File: src/rtl/comp_frame_max.sv
// Frame reducer behind the 4-bit comparator: per-frame unsigned/signed
// maxima of the comparator winners, beat count and verdict-mismatch count.
module comp_frame_max #(
  parameter int W    = 4,
  parameter int CNTW = 8
) (
  input  logic            clk,
  input  logic            reset,
  input  logic            in_valid,
  output logic            in_ready,
  input  logic            in_last,
  input  logic [W-1:0]    a,
  input  logic [W-1:0]    b,
  input  logic            ans1,
  input  logic            ans2,
  output logic            out_valid,
  input  logic            out_ready,
  output logic [W-1:0]    out_umax,
  output logic [W-1:0]    out_smax,
  output logic [CNTW-1:0] out_beats,
  output logic [CNTW-1:0] out_mismatch
);

  typedef enum logic [1:0] {
    IDLE,
    ACC,
    HOLD
  } state_t;

  state_t state;
  state_t state_nxt;

  logic [W-1:0]    uw;
  logic [W-1:0]    sw;
  logic            mis;
  logic            take;

  logic [W-1:0]    umax_q;
  logic [W-1:0]    smax_q;
  logic [CNTW-1:0] beats_q;
  logic [CNTW-1:0] mism_q;

  logic [W-1:0]    umax_d;
  logic [W-1:0]    smax_d;
  logic [CNTW-1:0] beats_d;
  logic [CNTW-1:0] mism_d;

  function automatic logic [CNTW-1:0] sat_inc(
    input logic [CNTW-1:0] c,
    input logic            inc
  );
    if (inc && (c != '1)) begin
      return c + CNTW'(1);
    end
    return c;
  endfunction

  assign in_ready  = (state != HOLD);
  assign out_valid = (state == HOLD);
  assign take      = in_valid & in_ready;

  // Comparator flags are taken as the verdict; a and b are only selected.
  assign uw  = ans1 ? a : b;
  assign sw  = ans2 ? a : b;
  assign mis = ans1 ^ ans2;

  always_comb begin
    umax_d  = umax_q;
    smax_d  = smax_q;
    beats_d = beats_q;
    mism_d  = mism_q;
    if (state == IDLE) begin
      umax_d  = uw;
      smax_d  = sw;
      beats_d = CNTW'(1);
      mism_d  = CNTW'(mis);
    end else begin
      if (uw > umax_q) begin
        umax_d = uw;
      end
      if ($signed(sw) > $signed(smax_q)) begin
        smax_d = sw;
      end
      beats_d = sat_inc(beats_q, 1'b1);
      mism_d  = sat_inc(mism_q, mis);
    end
  end

  always_comb begin
    state_nxt = state;
    unique case (1'b1)
      (state == IDLE),
      (state == ACC): begin
        if (take) begin
          state_nxt = in_last ? HOLD : ACC;
        end
      end
      (state == HOLD): begin
        if (out_ready) begin
          state_nxt = IDLE;
        end
      end
      default: state_nxt = IDLE;
    endcase
  end

  always_ff @(posedge clk or negedge reset) begin
    if (!reset) begin
      state <= IDLE;
    end else begin
      state <= state_nxt;
    end
  end

  always_ff @(posedge clk or negedge reset) begin
    if (!reset) begin
      umax_q  <= '0;
      smax_q  <= '0;
      beats_q <= '0;
      mism_q  <= '0;
    end else if (take) begin
      umax_q  <= umax_d;
      smax_q  <= smax_d;
      beats_q <= beats_d;
      mism_q  <= mism_d;
    end
  end

  // Results land on the edge that accepts the last beat and then hold.
  always_ff @(posedge clk or negedge reset) begin
    if (!reset) begin
      out_umax     <= '0;
      out_smax     <= '0;
      out_beats    <= '0;
      out_mismatch <= '0;
    end else if (take && in_last) begin
      out_umax     <= umax_d;
      out_smax     <= smax_d;
      out_beats    <= beats_d;
      out_mismatch <= mism_d;
    end
  end

endmodule

File: config.mk
export PLATFORM = ihp-sg13g2
export DESIGN_NAME = comp_frame_max
export DESIGN_NICKNAME = d
export VERILOG_FILES = /design/src/rtl/comp_frame_max.sv
export SDC_FILE = /design/constraint.sdc
export NUM_CORES = 1
export LEC_CHECK = 0
export ABC_AREA = 1
export ABC_CLOCK_PERIOD_IN_PS = 1300
export BUFFER_PORTS_ARGS = -buffer_cell sg13g2_buf_2
export CORE_UTILIZATION = 51
export CTS_CLUSTER_DIAMETER = 60
export DETAILED_ROUTE_END_ITERATION = 7
export PLACE_DENSITY = 0.77
export SYNTH_ARGS = -nofsm -noshare
export SYNTH_HDL_FRONTEND = slang
export SYNTH_SLANG_ARGS = --single-unit
File: constraint.sdc
create_clock -name clk -period 1.3 [get_ports clk]
set_clock_uncertainty 0.2 [all_clocks]
set_input_delay 0.13 -clock clk [delete_from_list [all_inputs] [get_ports clk]]
set_output_delay 0.13 -clock clk [all_outputs]
set_load 0.1 [all_outputs]
==> key figures, run 1 <==
Status
  – Run status: finished clean

Critical path
  – Crit Path Class: flop to flop
  – Critical Path Sink Type: flop
  – Setup crit start: beats_q[0]$_DFFE_PN0P_
  – Max Fanout on Critical Path: 2
  – Arr. time, crit path: 1.17 ns
  – FF-to-FF Start: beats_q[0]$_DFFE_PN0P_
  – Cell count of the worst reg-to-reg path: 10
  – Critical Path Start Type: flop
  – CP Capture Point: out_beats[6]$_DFFE_PN0P_
  – Worst R2R Setup Slack: 0.04 ns
  – Reg2Reg Capture Point: out_beats[6]$_DFFE_PN0P_
  – Worst EP required: 1.21 ns

Yosys
  – Synth Warn #: 1
  – Yosys top cell by area: dfrbpq_1
  – Count of cell types in the netlist: 25
  – Largest cells by area after synthesis: dfrbpq_1 52%, nand2_1 10%, a21oi_1 5.7%
  – Post-synthesis area per instance: 15.7 µm²
  – Syn Std Cell Area: 0.00474 mm²
  – Synth Register Bits: 50
  – Syn Inst Count: 301
  – Area fraction of the dominant cell type after synthesis: 51.7%
  – Sequential fraction of the synthesis area: 51.7%
  – Synth Net Count: 316

Place
  – Placed insts: 395
  – Placed inst area: 0.00548 mm²
  – Dpl ws: -0.0482 ns
  – Port Buf Inserts: 40
  – Hpwl dp: 6.51 mm
  – GPL Wtd Cong: 0.514

Timing
  – Fin Setup TNS: 0 ns
  – Final Worst Setup Slack: 0.0413 ns
  – Final setup vio count: 0
  – Fin crit share: 96.8%
  – RSZ-0062 raised after global routing: yes
  – Worst Tran Pin Value: 0.219 ns
  – Slew headroom: 91.3%
  – Final Critical Period: 1.26 ns
  – Final Hold Fails: 0
  – Max-fanout violation count: 0
  – Worst hold slack: 0.0806 ns
  – Fin. max-slew vios: 0
  – Max Clk Rate: 0.794 GHz

Worst hold path
  – Min-delay worst type: input port to flop

GRT
  – Initial antenna violation count: 0
  – Global-route wire length before repair: 13.6 mm
  – Vias in the first global route: 2343
  – Largest net degree at the start of global routing: 9
  – Tot GR Track Use: 6.89%
  – Grt total ovfl: 0

Pwr
  – Gate power share: 34.2%
  – Sw Ratio: 33.0%
  – Clock network power share: 11.8%
  – LEAKAGE: 230 nW
  – Flop pwr share: 54.0%
  – Worst vdd ir: 0.00541 V
  – Power density over cell area: 852 mW/mm²
  – Net Sw Power: 1.67 mW
  – Pint: 3.39 mW
  – Total power: 5.06 mW

Drt
  – Total Wirelength: 8.59 mm
  – Per-cell routed wire length: 20.2 µm
  – # DRC: 0
  – Pre-antenna DRT Iters: 4
  – Via Count: 2310
  – Drt initial violations: 130
  – DRT antenna net count: 0
  – Vias per inst: 5.42

Floorplanning
  – Row count: 25
  – I/O Pins: 41
  – Starting Density: 52.2%
  – Tap Count: 0
  – Die area: 0.0173 mm²
  – Core Area: 0.00907 mm²
  – Die Ht: 131 µm
  – Die width: 131 µm

CTS
  – Clk Latency, worst-skew pair: 0.23 ns
  – Max clock buf depth: 2
  – Sink Count: 50
  – Cell chosen for the clock root: buf_4
  – Clock transition at the registers of the reported paths: 0.05 ns
  – CTS tree: done
  – TritonCTS Buffers: 9
  – H-tree level count: 3

Layout
  – Post-route insts no fill: 426
  – Layout fillers: 466
  – Post-layout util: 65.6%
  – Commonest non-fill, non-tap cell in the layout: nand2_1
  – Fin nets: 437
  – Syn-to-layout area delta: 25.6%
  – Most frequent cells in the layout: 60 x nand2_1, 59 x buf_1, 52 x buf_2
  – Layout cell share with drive strength beyond 1: 25.4%
  – Post-layout instance area: 0.00595 mm²
  – Antenna Cells: 0

Job
  – Max Cap Violations: 0
==> power by group through the flow <==
stage	Combinational (mW)	Clock [mW]	Sequential [mW]
3_5_place_dp	1.66	0	2.73
3_3_place_gp	1.63	0	2.73
5_1_grt	1.86	0.662	2.76
6_report	1.73	0.600	2.73
2_1_floorplan	0.599	0	3.38
4_1_cts	1.68	0.614	2.71
==> area by class of cell <==
cell class	count	area, µm²	share of cell area, %
flip-flops and latches	50	2470	41.5
multi-input cells	212	2010	33.7
repair buffers	122	1140	19.1
inverters	27	174	2.93
clock buffers	9	131	2.20
clock inverters	6	32.7	0.549
==> what timing repair did <==
item,in CTS,in global routing
gates resized for setup,3,35
endpoints found under the hold margin,5,0
hold buffers,5,0
pin swaps,1,13
setup buffers,3,8
endpoints found under the setup margin,14,35
==> registers in the layout (all words and copies together) (netlist names) <==
name,count
umax_q,4
out_beats,8
mism_q,8
out_smax,4
state,2
out_mismatch,8
smax_q,4
beats_q,8
out_umax,4
==> per-layer routing <==
| layer | routed length (µm) | share of wire (%) | global-route usage (%) | vias up |
|---|---|---|---|---|
| Metal2 | 4900 | 57 | 17.8 | 999 |
| Metal3 | 3490 | 41 | 10.7 | 45 |
| Metal5 | 0 | 0 | 0 | - |
| Metal4 | 194 | 2.3 | 0 | 0 |
| Metal1 | - | - | - | 1266 |
==> worst max-delay path, stage by stage, from the launching register on <==
cell	delay, ns
dfrbpq_2	0.20
nand2_2	0.06
nor2_2	0.07
nand2_2	0.06
nor2b_2	0.07
nand2_2	0.06
nor2_2	0.07
buf_1	0.09
inv_2	0.04
o21ai_1	0.15
a21oi_1	0.09
==> logic make-up after synthesis <==
logic type	share of synthesized area [%]
simple gates	24.4
buf+inv	7.36
xor+xnor	1.84
mux	4.21
flops	51.7
compound gates	10.5
==> worst min-delay path by stage <==
stage / start / to / cells after the start
6_report: b[0] / out_umax[0]$_DFFE_PN0P_ / 5
5_1_grt: b[0] / out_umax[0]$_DFFE_PN0P_ / 5
4_1_cts: b[0] / out_umax[0]$_DFFE_PN0P_ / 5
3_5_place_dp: out_umax[0]$_DFFE_PN0P_ / out_umax[0]$_DFFE_PN0P_ / 2
3_3_place_gp: out_umax[2]$_DFFE_PN0P_ / out_umax[2]$_DFFE_PN0P_ / 2
2_1_floorplan: in_valid / state[0]$_DFFE_PN0P_ / 1
==> synth_stat cells <==
cell / number
nand3_1: 27
a21o_1: 3
buf_8: 3
buf_2: 2
nor2_1: 27
nand2b_1: 7
xnor2_1: 4
nor3_2: 1
nand2_1: 67
inv_1: 26
o21ai_1: 18
dfrbpq_1: 50
mux2_1: 11
nor2b_1: 2
buf_16: 1
buf_1: 3
nand3b_1: 4
nand2_2: 3
nand2b_2: 1
xor2_1: 2
nor2_2: 3
a21oi_1: 30
inv_2: 1
buf_4: 3
a22oi_1: 2
No activity file was read; power rests on OpenSTA's default activity.
==> run 2, diff against run 1 <==
==> constraint.sdc (replaced) <==
create_clock -name clk -period 1.3 [get_ports clk]
set_clock_uncertainty 0.2 [all_clocks]
set_input_delay 0.13 -clock clk [delete_from_list [all_inputs] [get_ports clk]]
set_output_delay 0.13 -clock clk [all_outputs]
set_load 0.02 [all_outputs]
==> key figures, run 2 (same netlist as run 1, synthesis figures left out) <==
Critical path
  – Critical Path Start Type: flop
  – Cell count of the worst reg-to-reg path: 8
  – Reg2Reg Capture Point: out_mismatch[0]$_DFFE_PN0P_
  – Max Fanout on Critical Path: 5
  – FF-to-FF Start: mism_q[6]$_DFFE_PN0P_
  – Arr. time, crit path: 1.20 ns
  – Worst EP required: 1.22 ns
  – Crit Path Class: flop to flop
  – Worst R2R Setup Slack: 0.03 ns
  – Critical Path Sink Type: flop

Layout
  – Fin nets: 429
  – Most frequent cells in the layout: 59 x nand2_1, 53 x buf_1, 52 x buf_2
  – Layout fillers: 474
  – Antenna Cells: 0
  – Post-layout util: 64.0%
  – Commonest non-fill, non-tap cell in the layout: nand2_1
  – Syn-to-layout area delta: 22.5%
  – Post-layout instance area: 0.00580 mm²
  – Layout cell share with drive strength beyond 1: 23.9%

GRT
  – Global-route wire length before repair: 13.9 mm
  – Tot GR Track Use: 7.12%
  – Largest net degree at the start of global routing: 9
  – Vias in the first global route: 2330
  – Grt total ovfl: 0
  – Initial antenna violation count: 0

Timing
  – Fin. max-slew vios: 0
  – Max-fanout violation count: 0
  – Max Clk Rate: 0.785 GHz
  – Worst Tran Pin Value: 0.224 ns
  – Slew headroom: 91.1%
  – Fin crit share: 98.0%
  – Final setup vio count: 0
  – Final Hold Fails: 0
  – RSZ-0062 raised after global routing: yes
  – Final Critical Period: 1.27 ns

Drt
  – Drt initial violations: 92
  – Pre-antenna DRT Iters: 4
  – Vias per inst: 5.58
  – # DRC: 0
  – Per-cell routed wire length: 21.0 µm
  – Total Wirelength: 8.76 mm
  – DRT antenna net count: 0
  – Via Count: 2333

Floorplanning
  – Starting Density: 52.2%
  – Die width: 131 µm
  – Die area: 0.0173 mm²
  – Row count: 25
  – I/O Pins: 41
  – Die Ht: 131 µm
  – Core Area: 0.00907 mm²
  – Tap Count: 0

CTS
  – H-tree level count: 3
  – Clock transition at the registers of the reported paths: 0.05 ns
  – Clk Latency, worst-skew pair: 0.24 ns
  – TritonCTS Buffers: 9
  – Cell chosen for the clock root: buf_4
  – Max clock buf depth: 2
  – Sink Count: 50
  – CTS tree: done

Pwr
  – Power density over cell area: 774 mW/mm²
  – Sw Ratio: 25.2%
  – Gate power share: 25.5%
  – Worst vdd ir: 0.00654 V
  – Clock network power share: 13.8%
  – Pint: 3.36 mW
  – Total power: 4.49 mW
  – LEAKAGE: 236 nW
  – Flop pwr share: 60.7%
  – Net Sw Power: 1.13 mW

Worst hold path
  – Hold EP: out_umax[0]$_DFFE_PN0P_
  – Min-delay worst type: input port to flop
  – Hold path cells: 5
  – Min-Delay Startpoint: b[0]

Place
  – GPL Wtd Cong: 0.512
  – Hpwl dp: 6.57 mm
  – Placed inst area: 0.00541 mm²
  – Port Buf Inserts: 40

Status
  – Run status: finished clean

Job
  – Max Cap Violations: 0
## run 2: changes by cell type in the layout (fill, tap and decap cells not counted), sizes merged
cell         previous run  this run
buf                   126       118
dlygate4sd3             5         4
dlygate4sd2             0         1
## run 2: critical path, stage by stage (launching register included)
cell and delay [ns]:
dfrbpq_1 0.20, nand2_2 0.07, nor2_2 0.09, nand2_2 0.07, nand3_1 0.05, buf_4 0.11, nand2_1 0.05, o21ai_1 0.16
mux2_1 0.15
## run 2: worst max-delay path by stage
stage	start	endpoint	slack (ns)	cells past startpoint
CTS	beats_q[0]$_DFFE_PN0P_	beats_q[1]$_DFFE_PN0P_	-0.02	9
floorplan	state[1]$_DFFE_PN0P_	out_beats[0]$_DFFE_PN0P_	0.02	9
finish	mism_q[6]$_DFFE_PN0P_	out_mismatch[0]$_DFFE_PN0P_	0.03	8
detailed placement	ans1	umax_q[2]$_DFFE_PN0P_	-0.04	10
global route	beats_q[1]$_DFFE_PN0P_	out_beats[4]$_DFFE_PN0P_	-0.06	9
global placement	ans2	out_mismatch[6]$_DFFE_PN0P_	-0.01	10
## run 2: area by class of cell
cell class | instances | area, µm² | share of cell area, %
clock inverter | 6 | 32.7 | 0.563
multi-input combinational | 212 | 2010 | 34.7
inverter | 27 | 154 | 2.66
sequential | 50 | 2460 | 42.4
clock buffer | 9 | 131 | 2.25
timing repair buffer | 114 | 1010 | 17.4
## run 2: power groups by stage
stage          sequential (mW)  combinational (mW)  clock (mW)
6_report                  2.72                1.15       0.621
5_1_grt                   2.75                1.27       0.693
4_1_cts                   2.71                1.10       0.636
3_5_place_dp              2.74                1.08           0
3_3_place_gp              2.72                1.04           0
2_1_floorplan             2.83               0.563           0
## run 2: through the flow
stage | cells | hold slack, ns | setup TNS, ns | setup slack [ns]
floorplan | 301 | 0.00567 | 0 | 0.0162
global placement | 392 | 0.0829 | -0.0308 | -0.0116
detailed placement | 392 | 0.0854 | -0.373 | -0.0415
CTS | 412 | 0.0524 | -0.0281 | -0.0151
global route | 418 | 0.0532 | -0.702 | -0.0582
finish | 418 | 0.0670 | 0 | 0.0266
## run 2: repair_timing
| action | 4_1_cts | 5_1_grt |
|---|---|---|
| resized for setup | 1 | 32 |
| hold buffers | 5 | 1 |
| endpoints found under the setup margin | 7 | 45 |
| cloned | 0 | 0 |
| pin swaps | 0 | 6 |
| setup buffers | 0 | 7 |
| endpoints found under the hold margin | 3 | 1 |
## run 2: routing by layer
layer   global-route usage [%]  wire length [µm]
Metal2                    18.9              4990
Metal3                    10.6              3620
Metal4                       0               149
Metal5                       0                 0
==> run 3, diff against run 2 <==
--- a/config.mk
+++ b/config.mk
@@ -6,12 +6,12 @@
 export NUM_CORES = 1
 export LEC_CHECK = 0
 export ABC_AREA = 1
-export ABC_CLOCK_PERIOD_IN_PS = 1300
+export ABC_CLOCK_PERIOD_IN_PS = 1500
 export BUFFER_PORTS_ARGS = -buffer_cell sg13g2_buf_2
-export CORE_UTILIZATION = 51
+export CORE_UTILIZATION = 55
 export CTS_CLUSTER_DIAMETER = 60
 export DETAILED_ROUTE_END_ITERATION = 7
-export PLACE_DENSITY = 0.77
+export PLACE_DENSITY = 0.79
 export SYNTH_ARGS = -nofsm -noshare
 export SYNTH_HDL_FRONTEND = slang
 export SYNTH_SLANG_ARGS = --single-unit
==> constraint.sdc (replaced) <==
create_clock -name clk -period 1.5 [get_ports clk]
set_clock_uncertainty 0.2 [all_clocks]
set_input_delay 0.15 -clock clk [delete_from_list [all_inputs] [get_ports clk]]
set_output_delay 0.15 -clock clk [all_outputs]
set_load 0.02 [all_outputs]
==> key figures, run 3 (same netlist as run 1, synthesis figures left out) <==
Pwr
  – Power density over cell area: 694 mW/mm²
  – LEAKAGE: 211 nW
  – Worst vdd ir: 0.00794 V

Floorplanning
  – I/O Pins: 41
  – Die width: 128 µm
  – Die Ht: 128 µm
  – Core Area: 0.00836 mm²
  – Row count: 24
  – Tap Count: 0
  – Die area: 0.0163 mm²
  – Starting Density: 56.6%

Timing
  – Fin Setup TNS: 0 ns
  – RSZ-0062 raised after global routing: no
  – Fin. max-slew vios: 0
  – Worst Tran Pin Value: 0.220 ns
  – Final setup vio count: 0
  – Max-fanout violation count: 0
  – Final Hold Fails: 0
  – Max Clk Rate: 0.709 GHz
  – Final Critical Period: 1.41 ns
  – Slew headroom: 91.2%
  – Fin crit share: 94.0%

CTS
  – TritonCTS Buffers: 9
  – Sink Count: 50
  – H-tree level count: 3
  – Cell chosen for the clock root: buf_4
  – Max clock buf depth: 2
  – Clk Latency, worst-skew pair: 0.24 ns
  – CTS tree: done
  – Clock transition at the registers of the reported paths: 0.05 ns

GRT
  – Largest net degree at the start of global routing: 9
  – Vias in the first global route: 2199
  – Initial antenna violation count: 0
  – Global-route wire length before repair: 12.8 mm
  – Grt total ovfl: 0
  – Tot GR Track Use: 7.03%

Drt
  – Vias per inst: 5.69
  – Pre-antenna DRT Iters: 4
  – # DRC: 0
  – Via Count: 2163
  – Per-cell routed wire length: 20.6 µm
  – Drt initial violations: 124
  – DRT antenna net count: 0
  – Total Wirelength: 7.85 mm

Layout
  – Layout fillers: 437
  – Register area: 0.00245 mm²
  – Fin nets: 391
  – Most frequent cells in the layout: 64 x nand2_1, 49 x dfrbpq_1, 49 x buf_2
  – Syn-to-layout area delta: 14.1%
  – Commonest non-fill, non-tap cell in the layout: nand2_1
  – Post-layout instance area: 0.00540 mm²
  – Post-route insts no fill: 380
  – Layout cell share with drive strength beyond 1: 18.9%
  – Area of the multi-input gates: 0.00195 mm²
  – Antenna Cells: 0

Critical path
  – Worst EP required: 1.42 ns
  – Arr. time, crit path: 1.33 ns
  – FF-to-FF Start: beats_q[0]$_DFFE_PN0P_
  – Critical Path Start Type: input port
  – Setup crit start: in_valid
  – Crit Path Class: input port to flop
  – Cell count of the worst reg-to-reg path: 10
  – Critical Path Sink Type: flop
  – Reg2Reg Capture Point: beats_q[2]$_DFFE_PN0P_
  – CP Capture Point: out_mismatch[0]$_DFFE_PN0P_
  – Worst R2R Setup Slack: 0.13 ns
  – Max Fanout on Critical Path: 8

Place
  – Placed insts: 358
  – Port Buf Inserts: 40
  – Hpwl dp: 6.06 mm
  – Placed inst area: 0.00512 mm²
  – GPL Wtd Cong: 0.501

Worst hold path
  – Min-delay worst type: input port to flop

Status
  – Run status: finished clean

Job
  – Max Cap Violations: 0
run 3: how the worst min path moves through the flow:
stage	cells past startpoint	endpoint	from	slack [ns]
6_report	5	umax_q[0]$_DFFE_PN0P_	b[0]	0.08
5_1_grt	5	umax_q[0]$_DFFE_PN0P_	b[0]	0.07
4_1_cts	5	umax_q[0]$_DFFE_PN0P_	b[0]	0.06
3_5_place_dp	2	out_umax[2]$_DFFE_PN0P_	out_umax[2]$_DFFE_PN0P_	0.08
3_3_place_gp	2	out_umax[0]$_DFFE_PN0P_	out_umax[0]$_DFFE_PN0P_	0.08
2_1_floorplan	1	state[0]$_DFFE_PN0P_	in_valid	0.03
run 3: per-layer routing:
metal,vias up,wire length [µm],track usage [%]
Metal4,0,151,0.147
Metal3,30,3380,10.9
Metal5,-,0,0
Metal1,1173,-,-
Metal2,960,4310,18.0
run 3: worst max-delay path: stages:
cell and delay, ns:
dlygate4sd3_1 0.34, buf_2 0.09, inv_1 0.03, nor2_1 0.10, inv_2 0.04, nor2_1 0.08, buf_1 0.16, buf_2 0.16
mux2_1 0.17
run 3: power by group:
| part | total [mW] | internal [mW] | switching [mW] |
|---|---|---|---|
| sequential | 2.36 | 2.23 | 0.131 |
| clock | 0.533 | 0.233 | 0.299 |
| combinational | 0.852 | 0.371 | 0.481 |
run 3: area by class of cell:
class                      count  share of cell area [%]
clock buffer                   9                    2.42
clock inverter                 6                   0.605
inverter                      27                    2.75
multi-input combinational    212                    36.1
sequential                    50                    45.4
timing repair buffer          76                    12.7
run 3: metrics by stage:
step                utilization, %  hold slack [ns]  setup WS [ns]  total power [mW]
finish                        64.6           0.0823         0.0902              3.75
global route                  64.6           0.0689        0.00452              3.94
CTS                           64.2           0.0632         0.0757              3.76
detailed placement            61.3           0.0845         0.0291              3.22
global placement              61.3           0.0815          0.106              3.19
floorplan                        -           0.0256          0.155              2.94
run 3: repair_timing:
action | 4_1_cts | 5_1_grt
endpoints found under the hold margin | 5 | 0
resized for setup | 0 | 7
setup buffers | 0 | 2
hold buffers | 5 | 0
endpoints found under the setup margin | 0 | 23
